### src/rtl/sipo_frame_unit.sv
// Serial-to-parallel frame collector: gathers 1..WIDTH qualified bits per frame
// in LSB- or MSB-first order and hands each word out through a one-entry valid/ready holding register.
module sipo_frame_unit #(
  parameter int unsigned WIDTH     = 8,
  parameter bit          MSB_FIRST = 1'b0,
  parameter int unsigned LW        = $clog2(WIDTH + 1)
) (
  input  logic             clk,
  input  logic             reset,
  input  logic             data_in,
  input  logic             bit_valid,
  input  logic [LW-1:0]    frame_len,
  input  logic             clear,
  output logic [WIDTH-1:0] out_data,
  output logic             out_valid,
  input  logic             out_ready,
  output logic             overrun,
  output logic             busy,
  output logic [LW-1:0]    bit_count
);

  logic [WIDTH-1:0] shreg_q, shreg_d;
  logic [LW-1:0]    cnt_q, cnt_d;
  logic [LW-1:0]    len_q, len_d;
  logic [WIDTH-1:0] out_data_q, out_data_d;
  logic             out_valid_q, out_valid_d;
  logic             overrun_q, overrun_d;

  logic [LW-1:0]    len_sel;
  logic [LW-1:0]    len_eff;
  logic [LW-1:0]    cnt_inc;
  logic [LW-1:0]    idx;
  logic [WIDTH-1:0] word;
  logic             frame_done;

  // Next-state: length latch, bit placement, completion and the output handshake
  always_comb begin
    shreg_d     = shreg_q;
    cnt_d       = cnt_q;
    len_d       = len_q;
    out_data_d  = out_data_q;
    out_valid_d = out_valid_q;
    overrun_d   = overrun_q;
    frame_done  = 1'b0;

    // Out-of-range lengths collapse to a full-width frame
    len_sel = (frame_len == '0 || frame_len > LW'(WIDTH)) ? LW'(WIDTH) : frame_len;
    len_eff = (cnt_q == '0) ? len_sel : len_q;
    cnt_inc = cnt_q + LW'(1);
    idx     = MSB_FIRST ? LW'(len_eff - cnt_inc) : cnt_q;
    // Bits are written in place; a fresh frame starts from zero so unused upper bits stay 0
    word    = ((cnt_q == '0) ? '0 : shreg_q) | (WIDTH'(data_in) << idx);

    if (clear) begin
      cnt_d     = '0;
      overrun_d = 1'b0;
    end else if (bit_valid) begin
      len_d   = len_eff;
      shreg_d = word;
      if (cnt_inc == len_eff) begin
        cnt_d      = '0;
        frame_done = 1'b1;
      end else begin
        cnt_d = cnt_inc;
      end
    end

    if (frame_done) begin
      if (out_valid_q && !out_ready) begin
        overrun_d = 1'b1;
      end else begin
        out_data_d  = word;
        out_valid_d = 1'b1;
      end
    end else if (out_valid_q && out_ready) begin
      out_valid_d = 1'b0;
    end
  end

  always_ff @(posedge clk) begin
    if (!reset) begin
      shreg_q     <= '0;
      cnt_q       <= '0;
      len_q       <= '0;
      out_data_q  <= '0;
      out_valid_q <= 1'b0;
      overrun_q   <= 1'b0;
    end else begin
      shreg_q     <= shreg_d;
      cnt_q       <= cnt_d;
      len_q       <= len_d;
      out_data_q  <= out_data_d;
      out_valid_q <= out_valid_d;
      overrun_q   <= overrun_d;
    end
  end

  assign out_data  = out_data_q;
  assign out_valid = out_valid_q;
  assign overrun   = overrun_q;
  assign bit_count = cnt_q;
  assign busy      = (cnt_q != '0);

endmodule

### config.mk
export PLATFORM = asap7
export DESIGN_NAME = sipo_frame_unit
export DESIGN_NICKNAME = d
export VERILOG_FILES = /design/src/rtl/sipo_frame_unit.sv
export SDC_FILE = /design/constraint.sdc
export NUM_CORES = 1
export LEC_CHECK = 0
export ABC_AREA = 1
export BUFFER_PORTS_ARGS = -buffer_cell BUFx4_ASAP7_75t_R
export CORE_MARGIN = 1
export CORE_UTILIZATION = 52
export CORNER = WC
export CTS_CLUSTER_SIZE = 10
export DETAILED_ROUTE_END_ITERATION = 10
export PLACE_DENSITY = 0.84
export SYNTH_ARGS = -nofsm -noshare
export SYNTH_HDL_FRONTEND = slang
export SYNTH_SLANG_ARGS = --single-unit
export TNS_END_PERCENT = 50
### constraint.sdc
# times in ps, capacitances in fF
create_clock -name clk -period 455 [get_ports clk]
set_input_delay 45.5 -clock clk [delete_from_list [all_inputs] [get_ports clk]]
set_output_delay 45.5 -clock clk [all_outputs]
set_load 3 [all_outputs]
---- Yosys cells after proc, flatten, opt, wreduce, memory -nomap -nowiden ----
Cells that the tools add are included.
cells by class
  add/subtract/negate cells ............... 1
  mux-type cells .......................... 13
  order comparisons ....................... 1
  bitwise gates (word level) .............. 4
  eq/ne operators ......................... 2
  reduce and logical (&&, ||, !) cells .... 12
  shift-type cells ........................ 1
operator list
  kind                                           count
  two-way mux 4 bit                              3
  two-way mux 1 bit                              9
  logical NOT 4 bit                              2
  two-way mux 8 bit                              1
  bitwise OR 8 bit                               1
  << shifter 1 x 4 -> 8 bit                      1
  AND reduction 2 bit                            3
  adder 4 x 1 -> 4 bit (second input constant)   1
  equality test 4 bit                            1
  > comparator 4 bit (second input constant)     1
  nonzero test 4 bit                             1
  inverter 1 bit                                 3
  logical AND 1 bit                              2
  inequality test 2 bit (second input constant)  1
  nonzero test 2 bit                             1
  OR reduction 2 bit                             1
  logical NOT 1 bit                              1
  logical OR 1 bit                               1
word-level totals
  flip-flop bits (word level) ............. 26
  output and inout port bits .............. 15
  bits of input ports ..................... 10

---- Logic depth before layout (Yosys ltp) ----
Gate-level depths: netlist of the first run.
  depth after elaboration ................. 10
  gate-level depth with buffers ........... 13

---- Worst setup path before layout of the first run ----
No wires, ideal clock.
  path type ............................... register to register
  start ................................... register cnt_q[2] (netlist: bit_count[2])
  end ..................................... register out_valid_q (netlist: out_valid)
  arrival ................................. 436.6 ps
  required time ........................... 426.1 ps
  setup slack ............................. -10.5 ps
  period minus slack after synthesis ...... 465.5 ps
  stages on the path, launching flop included .. 9
  cells stage by stage .................... DFFHQNx1 NAND2x2 NOR2x1 NAND2x1 NAND2x2 XOR2x2 NAND2x2 NOR3x2 OA21x2
between the ends
  longest elaborated chain between the ends .. 8
  elaborated cells on any way between the ends .. 11
  those cells by class .................... add/sub (1); eq/ne (2); mux (5); reduce/logical (3)
ends and longest elaborated chain
  element                                                                       line  RTL
  start, declared                                                               23    logic [LW-1:0] cnt_q, cnt_d;
  start signal, assigned                                                        90    cnt_q <= cnt_d;
  branches (longest 2 deep; another with adder 4 x 1 -> 4 bit)                  --
  equality test 4 bit (*)                                                       60    if (cnt_inc == len_eff) begin
  two-way mux 1 bit (*)                                                         60
  two-way mux 1 bit (*)                                                         57    end else if (bit_valid) begin
  two-way mux 1 bit (*)                                                         54    if (clear) begin
  inequality test 2 bit (no source line) or nonzero test 2 bit (tied branches)  --
  AND reduction 2 bit (no source line)                                          --
  end signal, assigned                                                          93    out_valid_q <= out_valid_d;
  end, declared                                                                 26    logic out_valid_q, out_valid_d;
Mark *: on every way between the ends.
A chain may end at the register's enable or synchronous reset.

---- Final worst setup path of the first run ----
  start ................................... register cnt_q[1] (netlist: bit_count[1])
  end ..................................... register out_data_q[6] (netlist: out_data[6])
between the ends
  longest elaborated chain between the ends .. 7
  elaborated cells on any way between the ends .. 11
  those cells by class .................... add/sub (1); eq/ne (1); shift (1); mux (5); bitwise (1); reduce/logical (2)
ends and longest elaborated chain
  element                                                       line  RTL
  branches (longest 7 deep; another with adder 4 x 1 -> 4 bit)  --
  end signal, assigned                                          92    out_data_q <= out_data_d;
  end, declared                                                 25    logic [WIDTH-1:0] out_data_q, out_data_d;
Parallel ways; which one is timed is not known.

==> flow_summary.ini, run 1 <==
[drt]
drt_pass1_iterations = 2
wl_per_cell_um = 1.645
vias = 1804
drtIter0Drc = 86
detail-route-antenna-nets = 0
wl_um = 482
drc = 0
viasPerCell = 6.157

[cts]
ctsHtreeMaxLevel = 1
cts_max_path_buffers = 2
cts_tree = built
cts_sinks = 26
clock-root-buffer = BUFx2
cts.reportedPaths.clkPinSlew_ps = 76
cts_buffers = 3
hold_buffers = 0
clk_latency_ps = 79

[power_and_ir_drop]
power_frac_seq_pct = 52.1
p_int_mw = 0.07335
power_frac_comb_pct = 25.6
clkPwrFrac_pct = 22.2
swShare_pct = 31.50
switchingPower_mw = 0.03393
static-leakage-power_nw = 412.3
peakVddDrop_v = 0.001190
power_density_nw_per_um2 = 3502

[synthesis]
ys_warn_count = 1
avgSynthCellArea_um2 = 0.1216
ys_seq_area_share_pct = 30.11
synthCells = 207
ys_types = 25
ys_seq_elements = 26
synth_nets = 217
syn_area_um2 = 25.18

[layout]
drive_gt1_share_pct = 41.56
area_growth_pct = 22.12
n_fill_cell = 247
diodes = 0
layout_common_cells = 32 x INVx1, 26 x DFFHQNx1, 24 x BUFx4
multiInputGateArea_um2 = 14.99
layout.nets = 254
fin_cells = 293
regArea_um2 = 7.582
final_common_cell = INVx1

[sta]
period_minus_slack_ps = 471.1
max_slew_margin_pct = 36.36
rsz0062_at_grt = true
slew_viol_final = 0
setup_viol = 13
max_slew.worst_pin.slew_ps = 203.6
fin_worst_skew_ps = 8.332
post-route-period-util_pct = 103.5
setup_slack_ps = -16.11
fmax_mhz = 2123
hold_violations = 0

[status]
outcome = complete, but fails checks
violations = negative setup slack

[placement]
dp_hpwl_um = 366.7
place_inst = 283
gp_congestion = 0.4936
pre_cts_ws_ps = -10.26
io_buffers = 24

[die]
io_pins = 25
die_y_um = 8.958
fp-row-count = 25
die_x_um = 8.958
die_area_um2 = 80.25
start_util_pct = 53.97
coreArea_um2 = 46.66

[critical_path]
critPathLaunchType = flip-flop
crit_type = flip-flop to flip-flop
cp_max_fo = 8
cp_top_family = simple AND/OR/NAND/NOR gates
critPathCaptureType = flip-flop
max_stage_delay_ps = 129
critPathBufInv = 0
cpMaxStageDelayCell = DFFHQNx1
critPathRequiredTime_ps = 513
crit_chain = NOR2x2, AND2x4, XOR2x2, NAND2x2, NAND2x1, NOR2x1, NAND3x2, OAI21x1, AOI21x1
arrival_ps = 529

[grt]
grt_pass1_wl_um = 755
grt_util_all_layers_pct = 7.526
grt_pass1_vias = 1708
overflow = 0
grt_max_degree = 16

[worst_hold_path]
hp-class = primary input to flip-flop

[run]
cap_violations = 0
-- registers in the layout (all words and copies together), names as in the netlist --
register / cells
bit_count: 4
len_q: 4
out_data: 8
out_valid: 1
overrun: 1
shreg_q: 8
-- cell usage after synthesis, drive strengths merged --
cell	instances	share of area (%)
AND2	6	2.1
AND3	3	1.0
AO21	11	3.8
AO22	1	0.58
AO32	8	3.7
AOI21	17	7.9
BUF	17	5.8
DFFHQN	26	30
INV	40	7.4
NAND2	20	8.1
NAND3	10	7.4
NOR2	13	4.7
NOR3	2	1.8
OA21	5	2.0
OA211	10	4.6
OAI21	13	6.0
OR3	1	0.35
XOR2	4	2.5
-- cells by family (layout without fill, tap and decap cells) --
logic type	after synthesis	in the layout	share of synthesized area (%)
buffers and inverters	57	92	13.14
flip-flops	26	26	30.11
AND/OR/NAND/NOR	55	56	25.54
AO/OA/AOI/OAI	65	65	28.66
XOR/XNOR	4	4	2.548
-- cell type report --
class                      instances  area share [%]
multi-input combinational        125           48.74
sequential                        26           24.66
timing repair buffer              48           14.75
inverter                          40           6.164
tap                               50           4.742
clock buffer                       3          0.7112
clock inverter                     1          0.2371
-- stage by stage --
stage               utilization (%)  TNS, ps  instance area (µm²)  power [mW]  hold slack, ps
floorplan                         -   -57.68                25.18     0.07837           72.27
global placement              62.34        0                29.09     0.08236           92.48
detailed placement            62.34   -74.86                29.09     0.08262           92.91
CTS                           63.59   -92.76                29.67      0.1044           10.16
global route                  65.91   -304.7                30.75      0.1098           7.169
finish                        65.91   -133.9                30.75      0.1077           9.664
-- power groups by stage --
stage / combinational [mW] / clock, mW / sequential [mW]
final: 0.0276 / 0.0239 / 0.0562
after global routing: 0.0287 / 0.0248 / 0.0563
after global placement: 0.0241 / 0 / 0.0582
after detailed placement: 0.0243 / 0 / 0.0583
after floorplan: 0.0203 / 0 / 0.0580
after CTS: 0.0248 / 0.0234 / 0.0561
-- metal layers --
| layer | wire length, µm | track usage [%] | vias up |
|---|---|---|---|
| M2 | 177 | 16.25 | 942 |
| M6 | 0 | 0 | 0 |
| M3 | 248 | 15.86 | 100 |
| M5 | 16 | 2.308 | 2 |
| M4 | 39 | 1.889 | 19 |
| M1 | - | - | 741 |
| M7 | 0 | 0 | - |
-- final timing paths --
path / depth (start not counted) / end / startpoint / slack [ps]
worst min-delay path: 2 / out_valid / reset / 10
worst min register to register: 3 / out_data[4] / out_data[4] / 90
worst max register to register: 9 / out_data[6] / bit_count[1] / -16
worst max-delay path: 9 / out_data[6] / bit_count[1] / -16
-- timing repair --
action / 4_1_cts / 5_1_grt
pin swaps: 4 / 27
gates resized for setup: 3 / 12
cloned: 0 / 1
setup buffers: 2 / 3
setup endpoints to repair: 14 / 14
No activity file was read; power rests on OpenSTA's default activity.
==> inputs of run 2 (changes only) <==
- CELL_PAD_IN_SITES_DETAIL_PLACEMENT: default -> 1
- CELL_PAD_IN_SITES_GLOBAL_PLACEMENT: default -> 1
- CORE_UTILIZATION: 52 -> 41
- PLACE_DENSITY: 0.84 -> 0.86
==> run 2 against run 1 <==
The run still ends with negative setup slack unresolved; worst hold slack worse by 0.51 ps; flip-flop and latch count stayed put; clock skew is 0.68 ps higher; die area is 21% higher; maximum frequency is 0.56% higher; first-iteration DRC count is 65% lower; combinational power is 7.2% lower; clock power hardly changed; critical path type unchanged.
==> flow_summary.ini, run 2 (synthesized netlist as in run 1, its figures left out) <==
[power_and_ir_drop]
power_density_nw_per_um2 = 3475
static-leakage-power_nw = 400.3
power_mw = 0.1054
swShare_pct = 30.78
clkPwrFrac_pct = 22.5
peakVddDrop_v = 0.001139
switchingPower_mw = 0.03244
power_frac_comb_pct = 24.3
p_int_mw = 0.07255
power_frac_seq_pct = 53.2

[critical_path]
critPathCaptureType = flip-flop
r2r-end = bit_count[2]
cpMostUsedCell = NAND2x2
cp_top_family = simple AND/OR/NAND/NOR gates
critPathRequiredTime_ps = 518
cp_max_fo = 5
worstReg2RegStart = bit_count[0]
critPathLaunchType = flip-flop
crit_chain = AND2x2, NAND2x2, NAND2x1, NAND2x2, XOR2x2, NAND2x2, NOR2x1, NOR2x1, NAND2x1, AOI21x1
crit_type = flip-flop to flip-flop
max_stage_delay_ps = 128
cpMaxStageDelayCell = DFFHQNx1
arrival_ps = 532
critPathBufInv = 0
r2r_setup_slack_ps = -13
reg2reg_depth = 10

[cts]
cts_sinks = 26
cts_tree = built
clk_latency_ps = 79
cts_buffers = 3
cts_max_path_buffers = 2
clock-root-buffer = BUFx2
cts.reportedPaths.clkPinSlew_ps = 77
ctsHtreeMaxLevel = 1

[placement]
pre_cts_ws_ps = -10.93
io_buffers = 24
gp_congestion = 0.5092
place_inst = 294
dp_hpwl_um = 430.2

[grt]
grt_util_all_layers_pct = 6.787
grt_pass1_vias = 1845
overflow = 0
grt_max_degree = 16
grt_pass1_wl_um = 856

[sta]
max_slew.worst_pin.slew_ps = 99.77
rsz0062_at_grt = true
slew_viol_final = 0
worst_hold_slack_ps = 9.153
setup_slack_ps = -13.48
fin_worst_skew_ps = 9.007
hold_violations = 0
setup_viol = 13
post-route-period-util_pct = 103.0
max_slew_margin_pct = 68.82
fmax_mhz = 2135
setup_tns_ps = -111.2
period_minus_slack_ps = 468.5

[layout]
area_growth_pct = 20.44
drive_gt1_share_pct = 38.93
diodes = 0
layout.nets = 255
layout_common_cells = 35 x INVx1, 26 x DFFHQNx1, 24 x BUFx2, 24 x BUFx4, 17 x AOI21x1
final_common_cell = INVx1
fin_cells = 300

[status]
outcome = complete, but fails checks
violations = negative setup slack

[drt]
detail-route-antenna-nets = 0
viasPerCell = 6.113
wl_m2_um = 199
vias = 1834
m4WireLength_um = 24
drtIter0Drc = 30
wl_m3_um = 278
drt_pass1_iterations = 3
drc = 0
wl_per_cell_um = 1.717
wl_um = 515

[die]
die_area_um2 = 96.75
die_y_um = 9.836
die_x_um = 9.836
start_util_pct = 42.83
fp-row-count = 28
io_pins = 25
coreArea_um2 = 58.79

[worst_hold_path]
hold_depth = 2
hold_start = reset
hp-class = primary input to flip-flop
holdPathEnd = out_valid

[run]
cap_violations = 0
## run 2: stage by stage
stage | utilization (%) | instance area (µm²)
final | 51.59 | 30.33
after global routing | 51.59 | 30.33
after CTS | 51.59 | 30.33
after detailed placement | 50.32 | 29.58
after global placement | 50.32 | 29.58
after floorplan | - | 25.18
## run 2: power groups by stage
stage | Clock [mW] | Sequential, mW | Combinational [mW]
floorplan | 0 | 0.0580 | 0.0203
CTS | 0.0240 | 0.0561 | 0.0257
finish | 0.0237 | 0.0561 | 0.0256
detailed placement | 0 | 0.0583 | 0.0250
global route | 0.0250 | 0.0562 | 0.0268
global placement | 0 | 0.0582 | 0.0247
## run 2: area by class of cell
type | instances | area [µm²]
inverter | 40 | 1.852
fill | 425 | 28.46
timing repair buffer | 50 | 4.564
sequential | 26 | 7.582
multi-input combinational | 124 | 14.41
clock buffer | 3 | 0.2187
tap | 56 | 1.633
clock inverter | 1 | 0.07290
## run 2: per-layer routing
layer | GRT usage, % | share of wire (%) | up-vias
M1 | - | - | 742
M2 | 14.47 | 39 | 1004
M3 | 15.25 | 54 | 74
M4 | 0.9571 | 4.7 | 14
M5 | 1.821 | 2.3 | 0
M6 | 0 | 0 | 0
M7 | 0 | 0 | -
## run 2: worst max path at each step
stage / startpoint / end / slack, ps / cells after the start
floorplan: bit_count[2] / out_valid / -6 / 8
global placement: bit_count[1] / out_data[7] / -0.6 / 9
detailed placement: bit_count[0] / out_data[6] / -11 / 10
CTS: bit_count[0] / bit_count[2] / -13 / 10
global route: bit_count[0] / out_data[6] / -29 / 9
finish: bit_count[0] / bit_count[2] / -13 / 10
## run 2: timing repair
action / 4_1_cts / 5_1_grt
endpoints found under the hold margin: 0 / 0
hold buffers: 0 / 0
setup buffers: 2 / 0
pin swaps: 12 / 2
endpoints found under the setup margin: 14 / 14
gates resized for setup: 5 / 0
==> inputs of run 3 (changes only) <==
- CORE_UTILIZATION: 41 -> 45
- PLACE_DENSITY: 0.86 -> 0.89
- clock period: 455 -> 450 ps (I/O delays scaled with it)
==> run 3 against run 2 <==
The flow still finishes with violations (negative setup slack); clock skew fell by 1.4 ps; clock-buffer cell count is the same; flip-flop and latch count is the same; sequential power rose by 1%; combinational power is 3% higher; final cell count fell by 1.3%; first-iteration DRC count grew 43%; wire length shrank 1.9%; die area down 7.1%; sequential share of layout area about the same.
==> flow_summary.ini, run 3 (synthesized netlist as in run 1, its figures left out) <==
[sta]
max_slew.worst_pin.slew_ps = 99.13
hold_violations = 0
max_slew_margin_pct = 69.02
period_minus_slack_ps = 468.1
setup_slack_ps = -18.08
rsz0062_at_grt = true
setup_viol = 13
slew_viol_final = 0
fin_worst_skew_ps = 7.574
post-route-period-util_pct = 104.0
setup_tns_ps = -148.0
fmax_mhz = 2136

[layout]
fin_area_um2 = 30.38
layout_common_cells = 35 x INVx1, 25 x DFFHQNx1, 24 x BUFx4
layout.nets = 253
final_common_cell = INVx1
regArea_um2 = 7.596
multiInputGateArea_um2 = 14.74
final_core_util_pct = 55.93
drive_gt1_share_pct = 39.26
n_fill_cell = 411
diodes = 0
area_growth_pct = 20.67

[drt]
viasPerCell = 6.020
top_layer = M5
wl_per_cell_um = 1.706
wl_um = 505
vias = 1782
detail-route-antenna-nets = 0
drtIter0Drc = 43
drt_pass1_iterations = 3
wl_m3_um = 266
wl_m2_um = 193
drc = 0
m4WireLength_um = 32

[grt]
grt_max_degree = 16
grt_pass1_wl_um = 857
overflow = 0
grt_util_all_layers_pct = 7.437
grt_pass1_vias = 1849

[critical_path]
worstReg2RegStart = bit_count[0]
cp_max_fo = 8
r2r-end = out_data[1]
critPathLaunchType = flip-flop
crit_type = flip-flop to flip-flop
reg2reg_depth = 10
arrival_ps = 526
r2r_setup_slack_ps = -18
setup.worst_path.end = out_data[1]
critPathCaptureType = flip-flop
critical_path.startpoint = bit_count[0]
critPathRequiredTime_ps = 508

[cts]
cts_tree = built
cts.reportedPaths.clkPinSlew_ps = 76
clk_latency_ps = 79
cts_sinks = 26
hold_buffers = 0
postCtsSetupBuffers = 0
cts_max_path_buffers = 2
clock-root-buffer = BUFx2
ctsHtreeMaxLevel = 1
cts_buffers = 3

[worst_hold_path]
hp-class = primary input to flip-flop
hold_start = reset

[placement]
gp_congestion = 0.4957
postPlaceCellArea_um2 = 29.60
pre_cts_ws_ps = -13.93
dp_hpwl_um = 410.4
io_buffers = 24

[status]
violations = negative setup slack
outcome = complete, but fails checks

[die]
die_y_um = 9.480
io_pins = 25
fp-row-count = 27
die_area_um2 = 89.87
start_util_pct = 46.35
die_x_um = 9.480
coreArea_um2 = 54.33

[power_and_ir_drop]
static-leakage-power_nw = 402.2
power_mw = 0.1073
peakVddDrop_v = 0.001109
power_density_nw_per_um2 = 3531

[run]
cap_violations = 0
run 3: critical path, cell delays in order (launching register included):
cell      delay [ps]
DFFHQNx2         135
NAND2x2           35
BUFx3             41
OAI21x1           21
AOI21x1           30
NOR2x2            29
NAND2x1           27
NOR2x1            28
NAND3x2           54
OAI21x1           26
AOI21x1           20
run 3: area by class of cell:
cell class,count,area share (%)
multi-input combinational,125,48.51
clock buffer,3,0.7198
sequential,26,25.00
timing repair buffer,47,14.25
tap,54,5.182
clock inverter,1,0.2399
inverter,40,6.094
run 3: worst min-delay path by stage:
stage | to | slack [ps] | cells past startpoint
6_report | out_valid | 12 | 2
5_1_grt | out_valid | 7 | 2
4_1_cts | out_valid | 10 | 2
3_5_place_dp | out_data[6] | 94 | 3
3_3_place_gp | out_data[5] | 93 | 3
2_1_floorplan | out_data[1] | 72 | 2
run 3: repair_timing:
action                                  CTS  global route
pin swaps                                12             2
endpoints found under the setup margin   14            15
cloned                                    1             0
resized for setup                         5             3
run 3: report_power, final:
| part | internal (mW) | switching [mW] |
|---|---|---|
| clock | 0.00629 | 0.0178 |
| combinational | 0.0114 | 0.0147 |
| sequential | 0.0558 | 0.000901 |
| total | 0.0735 | 0.0334 |
run 3: metrics by stage:
stage          hold slack [ps]  instances
2_1_floorplan            71.77        207
3_3_place_gp             92.97        291
3_5_place_dp             93.80        291
4_1_cts                  10.04        296
5_1_grt                  6.587        296
6_report                 11.55        296
run 3: layer usage:
layer / track usage, % / vias up
M1: - / 740
M2: 15.57 / 966
M3: 16.30 / 63
M4: 2.067 / 13
M5: 1.871 / 0
M6: 0 / 0
M7: 0 / -
